[config.mk]
export PLATFORM = asap7
export DESIGN_NAME = reaction_controller
export DESIGN_NICKNAME = d
export VERILOG_FILES = /design/src/rtl/reaction_pkg.sv /design/src/rtl/delay_timer.sv /design/src/rtl/reaction_controller.sv
export SDC_FILE = /design/constraint.sdc
export NUM_CORES = 1
export LEC_CHECK = 0
export BUFFER_PORTS_ARGS = -buffer_cell BUFx2_ASAP7_75t_R
export CAP_MARGIN = 20
export CORE_MARGIN = 1
export CORE_UTILIZATION = 50
export CORNER = TC
export CTS_CLUSTER_DIAMETER = 8
export DETAILED_ROUTE_END_ITERATION = 6
export GPL_ROUTABILITY_DRIVEN = 0
export GPL_TIMING_DRIVEN = 0
export PLACE_DENSITY_LB_ADDON = 0.12
export SLEW_MARGIN = 20
export SYNTH_ARGS = -nofsm -noshare
export SYNTH_HDL_FRONTEND = slang
export SYNTH_SLANG_ARGS = --single-unit
[constraint.sdc]
# times in ps, capacitances in fF
create_clock -name clk -period 360 [get_ports clk]
set_clock_uncertainty 20 [all_clocks]
set_input_delay 36 -clock clk [delete_from_list [all_inputs] [get_ports clk]]
set_output_delay 36 -clock clk [all_outputs]
set_load 2 [all_outputs]
[src/rtl/reaction_pkg.sv]
// Shared types and default timing constants for the reaction-time game controller.
package reaction_pkg;

   typedef enum logic [2:0] {
      IDLE,
      WAIT_DELAY,
      RUN,
      HOLD,
      FAULT
   } state_t;

   localparam int unsigned MIN_DELAY_MS_DEFAULT = 1000;
   localparam int unsigned TIMEOUT_MS_DEFAULT   = 9999;

endpackage

[src/rtl/delay_timer.sv]
// Millisecond down-counter for the pre-stimulus random wait.
// expired flags the tick that consumes the final millisecond (count found at 1).
module delay_timer (
   input  logic        clk,
   input  logic        rst_n,
   input  logic        load,
   input  logic [12:0] load_val,
   input  logic        tick,
   output logic        expired
);

   logic [12:0] r_cnt;

   always_ff @(posedge clk or negedge rst_n) begin
      if (!rst_n) begin
         r_cnt <= '0;
      end else if (load) begin
         r_cnt <= load_val;
      end else if (tick && (r_cnt != '0)) begin
         r_cnt <= r_cnt - 13'd1;
      end
   end

   assign expired = tick && (r_cnt == 13'd1);

endmodule

[src/rtl/reaction_controller.sv]
// Reaction-time game sequencer: random wait, stimulus lamp, external counter control
// and registered result/false-start/timeout flags.
module reaction_controller
   import reaction_pkg::*;
#(
   parameter int unsigned MIN_DELAY_MS = MIN_DELAY_MS_DEFAULT,
   parameter int unsigned TIMEOUT_MS   = TIMEOUT_MS_DEFAULT
) (
   input  logic        clk,
   input  logic        rst_n,
   input  logic        tick_ms,
   input  logic        start_btn,
   input  logic        react_btn,
   input  logic [11:0] rand_delay,
   input  logic [15:0] count_in,
   output logic        start_counting,
   output logic        end_counting,
   output logic        lights_on,
   output logic        result_valid,
   output logic        false_start,
   output logic        timeout,
   output logic        busy
);

   localparam logic [15:0] TIMEOUT_VAL = 16'(TIMEOUT_MS);
   localparam logic [12:0] MIN_VAL     = 13'(MIN_DELAY_MS);

   state_t      r_state, w_state_nxt;
   logic        r_start_cnt, r_end_cnt, r_lights, r_valid, r_fs, r_to, r_busy;
   logic        w_start_cnt_nxt, w_end_cnt_nxt, w_lights_nxt, w_valid_nxt, w_fs_nxt, w_to_nxt;
   logic        w_load, w_tick, w_expired;
   logic [12:0] w_load_val;

   assign w_load_val = MIN_VAL + {1'b0, rand_delay};
   // A same-cycle react_btn wins, so its tick must not reach the timer either.
   assign w_tick = tick_ms && (r_state == WAIT_DELAY) && !react_btn;

   delay_timer u_delay_timer (
      .clk      (clk),
      .rst_n    (rst_n),
      .load     (w_load),
      .load_val (w_load_val),
      .tick     (w_tick),
      .expired  (w_expired)
   );

   always_comb begin
      w_state_nxt     = r_state;
      w_start_cnt_nxt = 1'b0;
      w_end_cnt_nxt   = 1'b0;
      w_lights_nxt    = r_lights;
      w_valid_nxt     = r_valid;
      w_fs_nxt        = r_fs;
      w_to_nxt        = r_to;
      w_load          = 1'b0;
      case (r_state)
         IDLE, HOLD, FAULT: begin
            if (start_btn) begin
               w_load      = 1'b1;
               w_valid_nxt = 1'b0;
               w_fs_nxt    = 1'b0;
               w_to_nxt    = 1'b0;
               w_state_nxt = WAIT_DELAY;
            end
         end
         WAIT_DELAY: begin
            if (react_btn) begin
               w_fs_nxt    = 1'b1;
               w_state_nxt = FAULT;
            end else if (w_expired) begin
               w_lights_nxt    = 1'b1;
               w_start_cnt_nxt = 1'b1;
               w_state_nxt     = RUN;
            end
         end
         RUN: begin
            if (react_btn) begin
               w_end_cnt_nxt = 1'b1;
               w_lights_nxt  = 1'b0;
               w_valid_nxt   = 1'b1;
               w_state_nxt   = HOLD;
            end else if (count_in >= TIMEOUT_VAL) begin
               w_end_cnt_nxt = 1'b1;
               w_lights_nxt  = 1'b0;
               w_to_nxt      = 1'b1;
               w_state_nxt   = HOLD;
            end
         end
         default: begin
            w_state_nxt = IDLE;
         end
      endcase
   end

   always_ff @(posedge clk or negedge rst_n) begin
      if (!rst_n) begin
         r_state     <= IDLE;
         r_start_cnt <= 1'b0;
         r_end_cnt   <= 1'b0;
         r_lights    <= 1'b0;
         r_valid     <= 1'b0;
         r_fs        <= 1'b0;
         r_to        <= 1'b0;
         r_busy      <= 1'b0;
      end else begin
         r_state     <= w_state_nxt;
         r_start_cnt <= w_start_cnt_nxt;
         r_end_cnt   <= w_end_cnt_nxt;
         r_lights    <= w_lights_nxt;
         r_valid     <= w_valid_nxt;
         r_fs        <= w_fs_nxt;
         r_to        <= w_to_nxt;
         r_busy      <= (w_state_nxt == WAIT_DELAY) || (w_state_nxt == RUN);
      end
   end

   assign start_counting = r_start_cnt;
   assign end_counting   = r_end_cnt;
   assign lights_on      = r_lights;
   assign result_valid   = r_valid;
   assign false_start    = r_fs;
   assign timeout        = r_to;
   assign busy           = r_busy;

endmodule

[asap7_excerpts/config.mk]
# Some lines of asap7/config.mk
# The design's config.mk overrides what is set with ?=.
export DONT_USE_CELLS          = *x1p*_ASAP7* *xp*_ASAP7*
export DONT_USE_CELLS          += SDF* ICG*
export IO_PLACER_H             ?= M4
export IO_PLACER_V             ?= M5
export MIN_ROUTING_LAYER       ?= M2
export MIN_CLK_ROUTING_LAYER   ?= M4
export MAX_ROUTING_LAYER       ?= M7
[asap7_excerpts/tech.lef]
# Some lines of asap7/lef/asap7_tech_1x_201209.lef
LAYER M1
  TYPE ROUTING ;
  DIRECTION VERTICAL ;
  PITCH 0.036 ;
  WIDTH 0.018 ;
END M1
LAYER M2
  TYPE ROUTING ;
  DIRECTION HORIZONTAL ;
  WIDTH 0.018 ;
  PITCH 0.045 0.036 ;
END M2
LAYER M3
  TYPE ROUTING ;
  DIRECTION VERTICAL ;
  PITCH 0.036 ;
  WIDTH 0.018 ;
END M3
LAYER M4
  TYPE ROUTING ;
  DIRECTION HORIZONTAL ;
  PITCH 0.048 ;
  WIDTH 0.024 ;
END M4
LAYER M5
  TYPE ROUTING ;
  DIRECTION VERTICAL ;
  PITCH 0.048 ;
  WIDTH 0.024 ;
END M5
LAYER M6
  TYPE ROUTING ;
  DIRECTION HORIZONTAL ;
  PITCH 0.064 ;
  WIDTH 0.032 ;
END M6
LAYER M7
  TYPE ROUTING ;
  DIRECTION VERTICAL ;
  PITCH 0.064 ;
  WIDTH 0.032 ;
  TYPE ROUTING ;
  DIRECTION VERTICAL ;
END M7
# Some lines of asap7/lef/asap7sc7p5t_28_R_1x_220121a.lef
SITE asap7sc7p5t
  CLASS CORE ;
  SIZE 0.054 BY 0.270 ;
END asap7sc7p5t
[asap7_excerpts/setRC.tcl]
# Some lines of asap7/setRC.tcl
# Resistance in kohm and capacitance in fF, per um of wire. Final timing uses extracted values instead.
set_layer_rc -layer M2 -resistance 4.62311E-02 -capacitance 1.84542E-01
set_layer_rc -layer M3 -resistance 3.63251E-02 -capacitance 1.53955E-01
set_layer_rc -layer M4 -resistance 2.03083E-02 -capacitance 1.89434E-01
set_layer_rc -layer M5 -resistance 1.93005E-02 -capacitance 1.71593E-01
set_layer_rc -layer M6 -resistance 1.18619E-02 -capacitance 1.76146E-01
set_layer_rc -layer M7 -resistance 1.25311E-02 -capacitance 1.47030E-01
set_wire_rc -signal -resistance 3.23151E-02 -capacitance 1.73323E-01
set_wire_rc -clock -resistance 5.13971E-02 -capacitance 1.44549E-01
[asap7_excerpts/cells.lib]
/* Excerpt of the cell library that the flow read, with its values unchanged. It holds, for a
   selection of cell families, the type with the most instances after synthesis of the first run.
   Some cells of the worst setup path after synthesis of the first run are included. Delay tables
   are given for some arcs of that path, cut to the rows and columns near its slews and loads. Where
   several tables fit an arc's edges, the slowest sets its delay; tables that set no delay on this
   path are left out. Further tables are examples, with their first few index points only. All files
   have the units and conditions of the first. Other cells, attributes and tables are omitted. */
/* asap7/lib/NLDM/asap7sc7p5t_AO_RVT_TT_nldm_211120.lib.gz */
library (asap7sc7p5t_AO_RVT_TT_nldm_211120) {
  delay_model : table_lookup;
  capacitive_load_unit (1,ff);
  leakage_power_unit : "1pW";
  time_unit : "1ps";
  voltage_unit : "1V";
  nom_temperature : 25;
  nom_voltage : 0.7;
  operating_conditions (PVT_0P7V_25C) {
    process : 1;
    temperature : 25;
    voltage : 0.7;
  }
  lu_table_template (delay_template_7x7_x1) {
    variable_1 : input_net_transition;
    variable_2 : total_output_net_capacitance;
  }
  cell (AO221x2_ASAP7_75t_R) {
    area : 0.16038;
    pin (Y) {
      direction : output;
      function : "(A1 * A2) + (B1 * B2) + (C)";
      timing () {
        related_pin : "B1";
        timing_sense : positive_unate;
        timing_type : combinational;
        when : "(A1 * !A2 * B2 * !C)";
        cell_rise (delay_template_7x7_x1) {
          index_1 ("20, 40");
          index_2 ("1.44, 2.88, 5.76");
          values ( \
            "32.763, 36.996, 44.0102", \
            "39.0174, 43.2455, 50.4293" \
          );
        }
      }
    }
    pin (A1) {
      direction : input;
      capacitance : 0.47135;
      rise_capacitance : 0.464397;
      fall_capacitance : 0.47135;
    }
    pin (A2) {
      direction : input;
      capacitance : 0.437134;
      rise_capacitance : 0.435145;
      fall_capacitance : 0.437134;
    }
    pin (B1) {
      direction : input;
      capacitance : 0.517559;
      rise_capacitance : 0.51737;
      fall_capacitance : 0.517559;
    }
    pin (B2) {
      direction : input;
      capacitance : 0.484716;
      rise_capacitance : 0.484716;
      fall_capacitance : 0.479205;
    }
    pin (C) {
      direction : input;
      capacitance : 0.481283;
      rise_capacitance : 0.474707;
      fall_capacitance : 0.481283;
    }
  }
}
/* asap7/lib/NLDM/asap7sc7p5t_INVBUF_RVT_TT_nldm_220122.lib.gz */
library (asap7sc7p5t_INVBUF_RVT_TT_nldm_211120) {
  cell (INVx1_ASAP7_75t_R) {
    area : 0.04374;
    leakage_power () {
      value : 51.1588;
    }
    pin (Y) {
      direction : output;
      function : "!A";
    }
    pin (A) {
      direction : input;
      capacitance : 0.619928;
      rise_capacitance : 0.619928;
      fall_capacitance : 0.619647;
    }
  }
}
/* asap7/lib/NLDM/asap7sc7p5t_OA_RVT_TT_nldm_211120.lib.gz */
library (asap7sc7p5t_OA_RVT_TT_nldm_211120) {
  lu_table_template (delay_template_7x7_x1) {
    variable_1 : input_net_transition;
    variable_2 : total_output_net_capacitance;
  }
  power_lut_template (power_template_7x7_x1) {
    variable_1 : input_transition_time;
    variable_2 : total_output_net_capacitance;
  }
  cell (OA211x2_ASAP7_75t_R) {
    area : 0.11664;
    leakage_power () {
      value : 158.446;
    }
    pin (Y) {
      direction : output;
      function : "(A1 * B * C) + (A2 * B * C)";
      timing () {
        related_pin : "A2";
        timing_sense : positive_unate;
        timing_type : combinational;
        cell_fall (delay_template_7x7_x1) {
          index_1 ("20, 40, 80, 160");
          index_2 ("2.88, 5.76, 11.52");
          values ( \
            "39.7477, 46.1009, 56.8596", \
            "46.3592, 52.7151, 63.1819", \
            "57.3994, 63.9327, 74.7721", \
            "72.948, 79.8174, 90.9587" \
          );
        }
      }
      internal_power () {
        related_pin : "C";
        when : "(!A1 * A2 * B)";
        rise_power (power_template_7x7_x1) {
          index_1 ("5, 10");
          index_2 ("1.44, 2.88");
          values ( \
            "0.182451, 0.188444", \
            "0.18054, 0.186668" \
          );
        }
      }
    }
    pin (A1) {
      direction : input;
      capacitance : 0.488092;
      rise_capacitance : 0.483123;
      fall_capacitance : 0.488092;
    }
    pin (A2) {
      direction : input;
      capacitance : 0.516908;
      rise_capacitance : 0.516651;
      fall_capacitance : 0.516908;
    }
    pin (B) {
      direction : input;
      capacitance : 0.393812;
      rise_capacitance : 0.393812;
      fall_capacitance : 0.387549;
    }
    pin (C) {
      direction : input;
      capacitance : 0.404454;
      rise_capacitance : 0.404454;
      fall_capacitance : 0.395856;
    }
  }
}
/* asap7/lib/NLDM/asap7sc7p5t_SEQ_RVT_TT_nldm_220123.lib */
library (asap7sc7p5t_SEQ_RVT_TT_nldm_220123) {
  lu_table_template (delay_template_7x7) {
    variable_1 : input_net_transition;
    variable_2 : total_output_net_capacitance;
  }
  power_lut_template (passive_power_template_7x1) {
    variable_1 : input_transition_time;
  }
  cell (DFFASRHQNx1_ASAP7_75t_R) {
    area : 0.37908;
    leakage_power () {
      value : 288.555;
    }
    pin (QN) {
      direction : output;
      function : "IQN";
      timing () {
        related_pin : "CLK";
        timing_sense : non_unate;
        timing_type : rising_edge;
        cell_rise (delay_template_7x7) {
          index_1 ("5, 10");
          index_2 ("2.88, 5.76");
          values ( \
            "65.0016, 79.1087", \
            "66.7304, 80.8384" \
          );
        }
      }
    }
    pin (CLK) {
      direction : input;
      capacitance : 0.462899;
      rise_capacitance : 0.462899;
      fall_capacitance : 0.461096;
      internal_power () {
        when : "(!D * !RESETN * !SETN * !QN)";
        rise_power (passive_power_template_7x1) {
          index_1 ("5, 10");
          values ( \
            "0.267014, 0.264108" \
          );
        }
      }
    }
    pin (D) {
      direction : input;
      capacitance : 0.561679;
      rise_capacitance : 0.561679;
      fall_capacitance : 0.558755;
    }
    pin (RESETN) {
      direction : input;
      capacitance : 0.73979;
      rise_capacitance : 0.73979;
      fall_capacitance : 0.737324;
    }
    pin (SETN) {
      direction : input;
      capacitance : 1.07945;
      rise_capacitance : 1.07724;
      fall_capacitance : 1.07945;
    }
    ff (IQN,IQNN) {
      clear : "!SETN";
      clocked_on : "CLK";
      next_state : "!D";
      preset : "!RESETN";
    }
  }
}
/* asap7/lib/NLDM/asap7sc7p5t_SIMPLE_RVT_TT_nldm_211120.lib.gz */
library (asap7sc7p5t_SIMPLE_RVT_TT_nldm_211120) {
  lu_table_template (delay_template_7x7_x1) {
    variable_1 : input_net_transition;
    variable_2 : total_output_net_capacitance;
  }
  cell (AND2x2_ASAP7_75t_R) {
    area : 0.08748;
    leakage_power () {
      value : 149.786;
    }
    pin (Y) {
      direction : output;
      function : "(A * B)";
    }
    pin (A) {
      direction : input;
      capacitance : 0.483326;
      rise_capacitance : 0.483326;
      fall_capacitance : 0.470103;
    }
    pin (B) {
      direction : input;
      capacitance : 0.526322;
      rise_capacitance : 0.526025;
      fall_capacitance : 0.526322;
    }
  }
  cell (NAND3x1_ASAP7_75t_R) {
    area : 0.16038;
    pin (Y) {
      direction : output;
      function : "(!A) + (!B) + (!C)";
      timing () {
        related_pin : "B";
        timing_sense : negative_unate;
        timing_type : combinational;
        cell_fall (delay_template_7x7_x1) {
          index_1 ("20, 40");
          index_2 ("2.88, 5.76, 11.52");
          values ( \
            "18.4197, 26.5302, 42.5503", \
            "22.3745, 31.3846, 47.615" \
          );
        }
      }
    }
    pin (A) {
      direction : input;
      capacitance : 1.29358;
      rise_capacitance : 1.29249;
      fall_capacitance : 1.29358;
    }
    pin (B) {
      direction : input;
      capacitance : 1.26033;
      rise_capacitance : 1.26033;
      fall_capacitance : 1.20717;
    }
    pin (C) {
      direction : input;
      capacitance : 1.208;
      rise_capacitance : 1.208;
      fall_capacitance : 1.14982;
    }
  }
}
## Word level (Yosys, flattened, before mapping)

Cells that the tools add are included.

- Register bits after elaboration: 23
- Bits of input ports: 33
- Output and inout bits: 7

- Add/subtract/negate cells: 2
- Magnitude comparators: 1
- Eq/ne operators: 15
- Multiplexer cells: 28
- Reduce and logical (&&, ||, !) cells: 17

Operators by type and width:

| cell | number |
|---|---|
| 2-to-1 mux 13 bit | 2 |
| >= comparator 16 x 14 -> 1 bit, second input constant | 1 |
| 2-to-1 mux 1 bit | 16 |
| 2-to-1 mux 3 bit | 5 |
| adder 10 x 12 -> 13 bit, first input constant | 1 |
| equality test 13 x 1 -> 1 bit, second input constant | 1 |
| nonzero test 13 bit | 1 |
| subtractor 13 x 1 -> 13 bit, second input constant | 1 |
| inequality test 2 bit, second input constant | 6 |
| equality test 3 x 2 -> 1 bit, second input constant | 3 |
| case mux 3 bit (3 select lines) | 1 |
| case mux 1 bit (2 select lines) | 4 |
| AND reduction 4 bit | 2 |
| nonzero test 2 bit | 4 |
| equality test 3 x 1 -> 1 bit, second input constant | 2 |
| AND reduction 3 bit | 2 |
| logical AND 1 bit | 4 |
| equality test 3 bit, second input constant | 1 |
| logical NOT 3 bit | 1 |
| inequality test 3 bit, second input constant | 1 |
| OR reduction 3 bit | 1 |
| inequality test 2 x 1 -> 1 bit, second input constant | 1 |
| logical NOT 1 bit | 1 |
| logical OR 1 bit | 1 |

## Longest topological paths before layout

Gate-level depths: netlist of the first run.

- Word-level depth: 9
- Depth in mapped cells: 8
- Depth with buffers taken out: 5

## Modules after synthesis

A second synthesis of the first run with hierarchy kept.

- Cell total of the unflattened synthesis: 185
- Area, all modules: 25.325 µm²

Modules (own cells, without submodules):

| module | times used | cells each | area an instance (µm²) |
|---|---|---|---|
| delay_timer | 1 | 95 | 13.720 |
| reaction_controller | 1 | 90 | 11.606 |

## Worst setup path after synthesis of the first run

Ideal clock, no wire load.

- Kind: register to register
- From: reg u_delay_timer.r_cnt[7]
- To: reg u_delay_timer.r_cnt[8]
- Setup time: 20.5 ps
- Data arrival time: 238.7 ps
- Data required time: 319.5 ps
- Setup slack: 80.8 ps
- Cell stages (with the launch flop): 6
- Buffers on the path: 0
- Clock period less this slack: 279.2 ps
- Path through: DFFASRHQNx1 AND5x2 NAND3x1 OA211x2 AOI21x1 AO221x2

- Longest elaborated chain between the ends: 3

RTL lines:

| element | line | RTL |
|---|---|---|
| start: declaration | delay_timer.sv:12 | `logic [12:0] r_cnt;` |
| start signal: assignment | delay_timer.sv:18 | `r_cnt <= load_val;` |
| start signal: assignment | delay_timer.sv:20 | `r_cnt <= r_cnt - 13'd1;` |
| subtractor 13 x 1 -> 13 bit / nonzero test 13 bit (equally long branches) | delay_timer.sv:20, delay_timer.sv:19 |  |
| 2-to-1 mux 13 bit / logical AND 1 bit (equally long branches) | delay_timer.sv:19 | `end else if (tick && (r_cnt != '0)) begin` |
| 2-to-1 mux 13 bit / nonzero test 2 bit (equally long branches) | n/a |  |

Parallel ways exist; a longest one is shown, timed or not. The select of a mux whose other input is x is not followed.
A chain may end at the register's enable or synchronous reset.

## Worst setup path after layout of the first run

- From: reg u_delay_timer.r_cnt[4]
- To: reg u_delay_timer.r_cnt[8]

Same word-level chain as after synthesis.

## The excerpt's cells in the synthesized netlist of the first run

Cells by type:

| cell type | number | area of all instances (µm²) |
|---|---|---|
| DFFASRHQNx1 | 23 | 8.719 |
| INVx1 | 19 | 0.831 |
| AND2x2 | 13 | 1.137 |
| OA211x2 | 12 | 1.400 |
| NAND3x1 | 2 | 0.321 |
| AO221x2 | 1 | 0.160 |
| other types (28) | 95 | 10.629 |
| all cells | 165 | 23.197 |

## Slew, load and delay along the worst setup path after synthesis of the first run

Ideal clock, no wire load.

- Kind: register to register
- Clock arrival at the launching flip-flop: 0.0 ps

Arc by arc:

| cell type | arc | edges | slew at the input (ps) | fanout | output load (fF) | cell delay (ps) | arrival at the output (ps) |
|---|---|---|---|---|---|---|---|
| DFFASRHQNx1 | CLK -> QN | rise -> rise | 0.0 | 4 | 3.21 | 64.9 | 64.9 |
| AND5x2 | D -> Y | rise -> rise | 42.0 | 4 | 2.82 | 49.9 | 114.8 |
| NAND3x1 | B -> Y | rise -> fall | 23.1 | 10 | 5.71 | 27.1 | 142.0 |
| OA211x2 | A2 -> Y | fall -> fall | 40.8 | 3 | 3.05 | 46.9 | 188.9 |
| AOI21x1 | A2 -> Y | fall -> rise | 21.1 | 2 | 1.72 | 18.5 | 207.4 |
| AO221x2 | B1 -> Y | rise -> rise | 23.5 | 1 | 0.56 | 31.3 | 238.7 |

- Data arrival time: 238.7 ps
- Data required time: 319.5 ps
- Setup slack: 80.8 ps

==> results of run 1 <==
## final cells by class
| cell class | instances | share of cell area [%] |
|---|---|---|
| Multi-Input combinational cell | 113 | 43.08 |
| Sequential cell | 23 | 29.65 |
| Timing Repair Buffer | 47 | 11.65 |
| Tap cell | 48 | 4.760 |
| Tie cell | 23 | 3.421 |
| Inverter | 21 | 3.322 |
| Buffer | 7 | 2.677 |
| Clock buffer | 4 | 1.438 |
## critical path, stage by stage, from the launching register on
cell	delay (ps)
DFFASRHQNx1	85
AND5x2	47
NAND3x1	31
OA211x2	51
AOI21x1	20
AO221x2	33
## kinds of logic (layout without fill, tap and decap cells)
| family | after synthesis | count (layout) |
|---|---|---|
| buf+inv | 28 | 79 |
| simple gates | 55 | 55 |
| flops | 23 | 23 |
| xor+xnor | 11 | 11 |
| other cells | 1 | 23 |
| compound gates | 47 | 47 |
## worst max-delay path by stage
stage	from	endpoint	slack [ps]	cells after the start
floorplan	u_delay_timer.r_cnt[7]	u_delay_timer.r_cnt[8]	81	5
global placement	u_delay_timer.r_cnt[4]	u_delay_timer.r_cnt[8]	65	5
global route	u_delay_timer.r_cnt[4]	u_delay_timer.r_cnt[8]	49	5
finish	u_delay_timer.r_cnt[4]	u_delay_timer.r_cnt[8]	55	5
CTS	u_delay_timer.r_cnt[4]	u_delay_timer.r_cnt[8]	57	5
detailed placement	u_delay_timer.r_cnt[4]	u_delay_timer.r_cnt[8]	65	5
## power by group through the flow
| stage | Clock [W] | Combinational, W | Sequential, W |
|---|---|---|---|
| global route | 0.0000468 | 0.000103 | 0.000101 |
| CTS | 0.0000443 | 0.0000981 | 0.0000998 |
| finish | 0.0000438 | 0.0000985 | 0.0000999 |
| global placement | 0 | 0.0000951 | 0.000102 |
| floorplan | 0 | 0.0000788 | 0.0000998 |
| detailed placement | 0 | 0.0000963 | 0.000102 |
## registers in the layout, summed over array words and instances (netlist names)
| name | cells |
|---|---|
| u_delay_timer.r_cnt | 13 |
| busy | 1 |
| end_counting | 1 |
| false_start | 1 |
| result_valid | 1 |
| start_counting | 1 |
| lights_on | 1 |
| r_state | 3 |
| timeout | 1 |
## cells in the mapped netlist (all sizes together)
library cell | n | area (sq um)
AND2 | 13 | 1.137
AND3 | 7 | 0.6124
AND4 | 7 | 0.7144
AND5 | 4 | 0.8165
AO21 | 12 | 1.094
AO221 | 2 | 0.3062
AO32 | 2 | 0.2333
AOI21 | 3 | 0.3499
AOI22 | 1 | 0.1458
AOI221 | 1 | 0.2041
BUF | 7 | 0.7873
DFFASRHQN | 23 | 8.719
INV | 21 | 0.9769
NAND2 | 9 | 0.7873
NAND3 | 2 | 0.3208
NOR2 | 1 | 0.08748
OA21 | 9 | 0.9185
OA211 | 12 | 1.400
OAI21 | 4 | 0.4666
OAI22 | 1 | 0.1458
OR2 | 1 | 0.08748
OR3 | 6 | 0.5249
OR4 | 3 | 0.3062
OR5 | 2 | 0.2333
TIEHI | 1 | 0.04374
XNOR2 | 9 | 1.458
XOR2 | 2 | 0.3208
## timing repair
| action | CTS | global route |
|---|---|---|
| setup buffers | 0 | 0 |
| gates resized for setup | 0 | 0 |
| hold buffers | 8 | 0 |
| endpoints found under the hold margin | 29 | 0 |
## per-stage QoR
step / setup slack (ps) / instances / area (sq um) / util, %
finish: 54.78 / 286 / 29.41 / 67.23
detailed placement: 64.76 / 274 / 28.40 / 64.93
floorplan: 80.83 / 187 / 24.16 / -
CTS: 57.19 / 286 / 29.41 / 67.23
global route: 49.03 / 286 / 29.41 / 67.23
global placement: 65.49 / 274 / 28.40 / 64.93
## per-layer routing
metal  vias up  part of all wire, %  track usage (%)
M1         710                    -                -
M2         953                   36            17.06
M3         120                   48            15.57
M4          26                  9.5            1.969
M5           0                  6.3            3.118
M6           0                    0                0
M7           -                    0                0
==> reports/results.txt, run 1 <==
gr ovfl total = 0
Post-DP HPWL = 369.4 um
initial detailed-routing violation count = 66
FF-to-FF Start = u_delay_timer.r_cnt[4]
Power per Cell Area = 8236 nW/um^2
CTS Buffer Depth = 2
# IOs = 40
Routed WL = 462 um
WP data required = 373 ps
die area = 77.63 sq um
RSZ-0062 raised after global routing = false
Initial Util = 53.03%
Post-route DRC = 0
max-cap check violation count = 0
core area = 43.74 sq um
site row count = 24
commonest non-fill, non-tap cell in the layout = BUFx2
share of cells above drive strength 1 = 46.64%
vias in the first global route = 1809
final number of hold-violating endpoints = 0
number of synthesized register bits = 23
fin crit share = 84.78%
Ys Warns = 1
Int Power = 0.0001559 W
clock power share = 18.1%
Tot Pwr = 0.0002422 W
largest net degree at the start of global routing = 24
total vias in the final route = 1809
Hold Path Depth = 3
startpoint types = register
syn avg cell area = 0.1406 sq um
area of the multi-input gates = 12.67 sq um
sequential cell area fraction in the yosys report = 37.59%
Psw = 0.00008623 W
Clk Latency, worst-skew pair = 50 ps
adder-cell share of the synthesized area = 0%
worst-margin pin slew = 100.0 ps
CTS buffer count = 3
Syn Std Cell Area = 23.20 sq um
DRT antenna net count = 0
crit-path max FO = 10
most frequent cells in the layout = BUFx2, DFFASRHQNx1, TIEHIx1
area growth from synthesis to layout = 26.77%
Reg power frac = 41.2%
chip width = 8.811 um
Hold Slack = 1.983 ps
clock sink total = 23
fin crit period = 305.2 ps
hold worst-path end = timeout
library cells used by synthesis = 34
Total GRT Usage = 7.744%
nets = 272
R2R Path End = u_delay_timer.r_cnt[8]
hold path start = react_btn
clock root buffer = BUFx2
# diodes = 0
Reg2Reg Depth = 5
largest family of logic cells by synthesized area = simple AND/OR/NAND/NOR gates
die height = 8.811 um
sw frac = 35.60%
leak pwr = 21.06 nW
vias per cell = 6.325
M4 wire length = 44 um
peak supply drop = 1.897 mV
H-tree levels = 1
M3 routed WL = 223 um
Pre-antenna DRT Iters = 3
Slew Viols, Final = 0
status = complete, no violations
flop2flop setup slack = 55 ps
max_slew headroom = 68.74%
port bufs = 39
xor/xnor share of the synthesized area = 7.668%
Worst-path clk slew = 42 ps
Crit Path Class = reg -> reg
fillcell total = 254
Gate power share = 40.7%
first-pass GRT wire length = 781 um
Tightest Hold Check Type = in -> reg
Syn Inst Count = 165
setup TNS = 0 ps
FMAX = 3.276 GHz
# setup viols final = 0
crit path DAT = 318 ps
critical path endpoint category = register
M2 WL = 165 um
Compound-Gate Fraction of Synth Area = 22.69%
CTS tree = built
Reg area = 8.719 sq um
simple-gate area share of the yosys netlist = 24.26%
DR WL/cell = 1.615 um
(Power assumes the default switching activity.)
==> run 2: changes to the inputs <==
clock period = 305 ps   (was 360 ps; I/O delays follow)
==> run 2 against run 1 <==
Net effect:
- combinational power is 28% higher
- sequential share of layout area is 0.80 points lower
- critical path depth is the same
- hold slack got worse by 0.42 ps
- critical endpoint unchanged
- largest power group is now combinational logic
==> reports/results.txt, run 2 (same netlist as run 1, synthesis figures left out) <==
startpoint types = register
final number of hold-violating endpoints = 0 (unchanged)
crit path DAT = 314 ps (-4 ps)
Total GRT Usage = 7.782% (+0.038 points)
Post-route DRC = 0 (unchanged)
hold path start = rand_delay[11]
Post-Place Setup Slack = 9.760 ps (-55.00 ps)
Initial Util = 53.03% (unchanged)
vias in the first global route = 1836 (+1.5%)
most frequent cells in the layout = BUFx2, DFFASRHQNx1, TIEHIx1
Reg2Reg Depth = 5 (unchanged)
largest registers = u_delay_timer.r_cnt: 13 flops, r_state: 3 flops
fin crit share = 98.82% (+14 points)
Clk Latency, worst-skew pair = 50 ps (about the same)
Slew Viols, Final = 0 (unchanged)
max reg flops = 13 (unchanged)
DR WL/cell = 1.588 um (-1.7%)
fillcell total = 253 (-0.39%)
nets = 282 (+3.7%)
Post-DP HPWL = 369.4 um (unchanged)
max_slew headroom = 68.83% (+0.088 points)
Crit Path Class = reg -> reg
Gate power share = 42.8% (+2.1 points)
peak supply drop = 2.263 mV (+19%)
vias per cell = 6.216 (-1.7%)
CTS Buffer Depth = 2 (unchanged)
clock sink total = 23 (unchanged)
crit-path max FO = 10 (unchanged)
sw frac = 35.19% (-0.41 points)
status = complete, no violations
site row count = 24 (unchanged)
total vias in the final route = 1840 (+1.7%)
first-pass GRT wire length = 786 um (+0.64%)
die area = 77.63 sq um (unchanged)
Hold Path Depth = 4 (+1)
clock root buffer = BUFx2
CTS tree = built
fin crit period = 301.4 ps (-3.816 ps)
gr ovfl total = 0 (unchanged)
# diodes = 0 (unchanged)
# resized after CTS = 0 (unchanged)
Tightest Hold Check Type = in -> reg
R2R Path End = u_delay_timer.r_cnt[8]
chip width = 8.811 um (unchanged)
Routed WL = 470 um (+1.7%)
Power per Cell Area = 9735 nW/um^2 (+18%)
Int Power = 0.0001907 W (+22%)
FF-to-FF Start = u_delay_timer.r_cnt[1]
commonest non-fill, non-tap cell in the layout = BUFx2
clock power share = 17.5% (-0.6 points)
share of cells above drive strength 1 = 48.79% (+2.2 points)
H-tree levels = 1 (unchanged)
Biggest register = u_delay_timer.r_cnt
CTS buffer count = 3 (unchanged)
hold worst-path end = u_delay_timer.r_cnt[11]
Pre-antenna DRT Iters = 3 (unchanged)
# IOs = 40 (unchanged)
Worst-path clk slew = 42 ps (about the same)
area growth from synthesis to layout = 30.29%
port bufs = 39 (unchanged)
Psw = 0.0001035 W (+20%)
worst-margin pin slew = 99.75 ps (-0.2823 ps)
initial detailed-routing violation count = 67 (+1.5%)
core area = 43.74 sq um (unchanged)
largest net degree at the start of global routing = 24 (unchanged)
leak pwr = 22.19 nW (+5.4%)
# setup viols final = 0 (unchanged)
Setup WS post-layout = 3.596 ps (-51.18 ps)
critical path endpoint category = register
DRT antenna net count = 0 (unchanged)
WP data required = 317 ps (-56 ps)
die height = 8.811 um (unchanged)
FMAX = 3.318 GHz (+1.3%)
Tot Pwr = 0.0002942 W (+21%)
flop2flop setup slack = 4 ps (-51 ps)
max-cap check violation count = 0 (unchanged)
Reg power frac = 39.7% (-1.5 points)
## run 2: critical path, cell delays in order, from the launching register on
cell and delay (ps):
DFFASRHQNx1 78, AND5x1 49, NAND3x1 30, OA211x2 51
AOI21x1 20, AO221x2 33
## run 2: area by class of cell
cell class / count / area, sq um / share of cell area (%)
Multi-Input combinational cell: 113 / 12.67 / 41.92
Sequential cell: 23 / 8.719 / 28.85
Timing Repair Buffer: 57 / 4.243 / 14.04
Tap cell: 48 / 1.400 / 4.631
Tie cell: 23 / 1.006 / 3.329
Inverter: 21 / 0.9769 / 3.232
Buffer: 7 / 0.7873 / 2.605
Clock buffer: 4 / 0.4228 / 1.399
## run 2: how the worst max path moves through the flow
stage	startpoint	endpoint	slack [ps]	cells after the start
final	u_delay_timer.r_cnt[1]	u_delay_timer.r_cnt[8]	4	5
after global routing	u_delay_timer.r_cnt[1]	u_delay_timer.r_cnt[8]	-0.8	5
after CTS	u_delay_timer.r_cnt[4]	u_delay_timer.r_cnt[8]	2	5
after detailed placement	u_delay_timer.r_cnt[4]	u_delay_timer.r_cnt[8]	10	5
after global placement	u_delay_timer.r_cnt[4]	u_delay_timer.r_cnt[8]	10	5
after floorplan	u_delay_timer.r_cnt[7]	u_delay_timer.r_cnt[8]	26	5
## run 2: power by group through the flow
stage	Sequential (W)	Clock [W]	Combinational (W)
detailed placement	0.000121	0	0.000114
finish	0.000117	0.0000515	0.000126
CTS	0.000118	0.0000523	0.000117
floorplan	0.000118	0	0.0000930
global placement	0.000120	0	0.000112
global route	0.000118	0.0000552	0.000132
## run 2: per-layer routing
metal	wire length (um)	share of wire (%)	global-route usage [%]	up-vias
M1	-	-	-	730
M6	0	0	0	0
M4	44	9.4	1.969	26
M3	235	50	15.74	115
M7	0	0	0	-
M2	161	34	17.06	969
M5	29	6.2	3.118	0
## run 2: timing repair
item,4_1_cts,5_1_grt
endpoints found under the hold margin,33,0
setup buffers,0,6
setup endpoints to repair,0,2
hold buffers,12,0
## run 2: stage by stage
step | instance area (sq um) | utilization, % | std cells | setup TNS, ps | hold WS [ps]
5_1_grt | 30.22 | 69.10 | 296 | -0.7618 | 0.9198
3_3_place_gp | 28.40 | 64.93 | 274 | 0 | 29.42
3_5_place_dp | 28.40 | 64.93 | 274 | 0 | 29.98
6_report | 30.22 | 69.10 | 296 | 0 | 1.565
4_1_cts | 29.70 | 67.90 | 290 | 0 | 0.5714
2_1_floorplan | 24.16 | - | 187 | 0 | -10.66
==> run 3: changes to the inputs <==
CORE_UTILIZATION = 55   (was 50)
==> run 3 against run 2 <==
Net effect:
- maximum frequency up 0.24%
- worst setup slack better by 0.73 ps
- critical endpoint unchanged
- sequential power about the same
- highest routed layer unchanged
- global-route usage up 0.67 points
- sequential cell count unchanged
- sequential share of layout area up 0.084 points
- cell area down 0.29%
- cell count down 1.0%
- largest power group unchanged
- count of clock-buffer cells in the layout unchanged
==> reports/results.txt, run 3 (same netlist as run 1, synthesis figures left out) <==
worst-margin pin slew = 102.8 ps (+3.017 ps)
# setup viols final = 0 (unchanged)
Worst-path clk slew = 41 ps (about the same)
Crit. path cell count = 5 (unchanged)
nets = 281 (-0.35%)
die area = 72.15 sq um (-7.1%)
DRT antenna net count = 0 (unchanged)
CP peak stage delay = 78 ps (about the same)
# IOs = 40 (unchanged)
core area = 39.91 sq um (-8.8%)
fin crit share = 98.58% (-0.24 points)
site row count = 23 (-4.2%)
critical path endpoint category = register
Clk Latency, worst-skew pair = 50 ps (about the same)
crit path DAT = 314 ps (about the same)
DR WL/cell = 1.580 um (-0.48%)
M4 wire length = 49 um (+11%)
Tightest Hold Check Type = in -> reg
largest registers = u_delay_timer.r_cnt: 13 flops, r_state: 3 flops
startpoint types = register
CTS tree = built
final number of hold-violating endpoints = 0 (unchanged)
commonest non-fill, non-tap cell in the layout = BUFx2
total vias in the final route = 1902 (+3.4%)
Power per Cell Area = 9760 nW/um^2 (+0.26%)
Reg2Reg Depth = 5 (unchanged)
area growth from synthesis to layout = 29.92%
gr ovfl total = 0 (unchanged)
die height = 8.494 um (-3.6%)
peak supply drop = 3.334 mV (+47%)
status = complete, no violations
# diodes = 0 (unchanged)
clock root buffer = BUFx2
H-tree levels = 1 (unchanged)
cell count after placement = 272 (-0.73%)
vias in the first global route = 1769 (-3.6%)
most frequent cells in the layout = BUFx2, DFFASRHQNx1, TIEHIx1
CTS buffer count = 3 (unchanged)
Layout Cells excl Fill = 293 (-1.0%)
first-pass GRT wire length = 758 um (-3.6%)
Crit-path slowest cell = DFFASRHQNx1
share of cells above drive strength 1 = 48.58% (-0.21 points)
Worst path top cell family by delay = compound AO/OA/AOI/OAI gates
clock sink total = 23 (unchanged)
WP data required = 318 ps (about the same)
leak pwr = 22.19 nW (unchanged)
fin crit period = 300.7 ps (-0.7261 ps)
FMAX = 3.326 GHz (+0.24%)
M2 WL = 156 um (-3.1%)
crit-path max FO = 10 (unchanged)
CTS Buffer Depth = 2 (unchanged)
initial detailed-routing violation count = 55 (-18%)
fillcell total = 206 (-19%)
setup TNS = 0 ps (unchanged)
Total GRT Usage = 8.456% (+0.67 points)
largest net degree at the start of global routing = 24 (unchanged)
chip width = 8.494 um (-3.6%)
max-cap check violation count = 0 (unchanged)
Hold Path Depth = 4 (unchanged)
Pre-antenna DRT Iters = 4 (+1)
max_slew headroom = 67.89% (-0.94 points)
Post-DP HPWL = 356.3 um (-3.5%)
Routed WL = 463 um (-1.5%)
Post-route DRC = 0 (unchanged)
max reg flops = 13 (unchanged)
Crit Path Class = reg -> reg
Initial Util = 58.13% (+5.1 points)
Biggest register = u_delay_timer.r_cnt
vias per cell = 6.491 (+4.4%)
port bufs = 39 (unchanged)
Slew Viols, Final = 0 (unchanged)
M3 routed WL = 230 um (-2.1%)
critical path cell sequence = AND5x1 > NAND3x1 > OA211x2 > AOI21x1 > AO221x2
RSZ-0062 raised after global routing = false
Worst Path Buf+Inv = 0 (unchanged)
-- run 3: final timing paths --
kind	from	to	slack [ps]
setup / recovery	u_delay_timer.r_cnt[1]	u_delay_timer.r_cnt[8]	4
hold / removal	rand_delay[11]	u_delay_timer.r_cnt[11]	2
setup reg to reg	u_delay_timer.r_cnt[1]	u_delay_timer.r_cnt[8]	4
hold reg to reg	u_delay_timer.r_cnt[5]	u_delay_timer.r_cnt[5]	46
max in group asynchronous	rst_n	u_delay_timer.r_cnt[5]	222
min in group asynchronous	rst_n	u_delay_timer.r_cnt[2]	14
-- run 3: repair_timing --
action | CTS | global route
endpoints found under the setup margin | 0 | 2
hold buffers | 11 | 1
setup buffers | 0 | 5
endpoints found under the hold margin | 32 | 1
gates resized for setup | 0 | 0
-- run 3: per-layer routing --
metal / global-route usage (%) / vias to the layer above / share of wire (%)
M1: - / 728 / -
M2: 17.26 / 1016 / 34
M3: 17.82 / 130 / 50
M4: 2.978 / 28 / 11
M5: 3.188 / 0 / 5.8
M6: 0 / 0 / 0
M7: 0 / - / 0
-- run 3: cell type report --
class / count / area, sq um / share of cell area (%)
Sequential cell: 23 / 8.719 / 28.93
Buffer: 7 / 0.7873 / 2.612
Tap cell: 46 / 1.341 / 4.451
Timing Repair Buffer: 56 / 4.214 / 13.98
Tie cell: 23 / 1.006 / 3.338
Inverter: 21 / 0.9769 / 3.241
Multi-Input combinational cell: 113 / 12.67 / 42.04
Clock buffer: 4 / 0.4228 / 1.403
-- run 3: worst register-to-register path, delay by kind of cell (launching register included) --
family,cells,stage delay (ps)
compound gates,3,106
simple gates,2,80
flops,1,78
-- run 3: where the power goes --
| part | leakage [nW] | internal, W | switching [W] |
|---|---|---|---|
| clock | 0.512 | 0.0000239 | 0.0000274 |
| combinational | 17.8 | 0.0000693 | 0.0000567 |
| sequential | 3.83 | 0.0000974 | 0.0000193 |
-- run 3: stage by stage --
| stage | hold slack [ps] | worst slack (ps) | power [W] | area, sq um | util (%) |
|---|---|---|---|---|---|
| floorplan | -10.66 | 25.83 | 0.0002108 | 24.16 | - |
| global placement | 28.98 | 11.56 | 0.0002317 | 28.34 | 71.03 |
| detailed placement | 29.44 | 9.150 | 0.0002342 | 28.34 | 71.03 |
| CTS | 0.2913 | 1.550 | 0.0002868 | 29.57 | 74.10 |
| global route | 0.9642 | 0.4204 | 0.0003037 | 30.14 | 75.52 |
| finish | 1.915 | 4.323 | 0.0002942 | 30.14 | 75.52 |
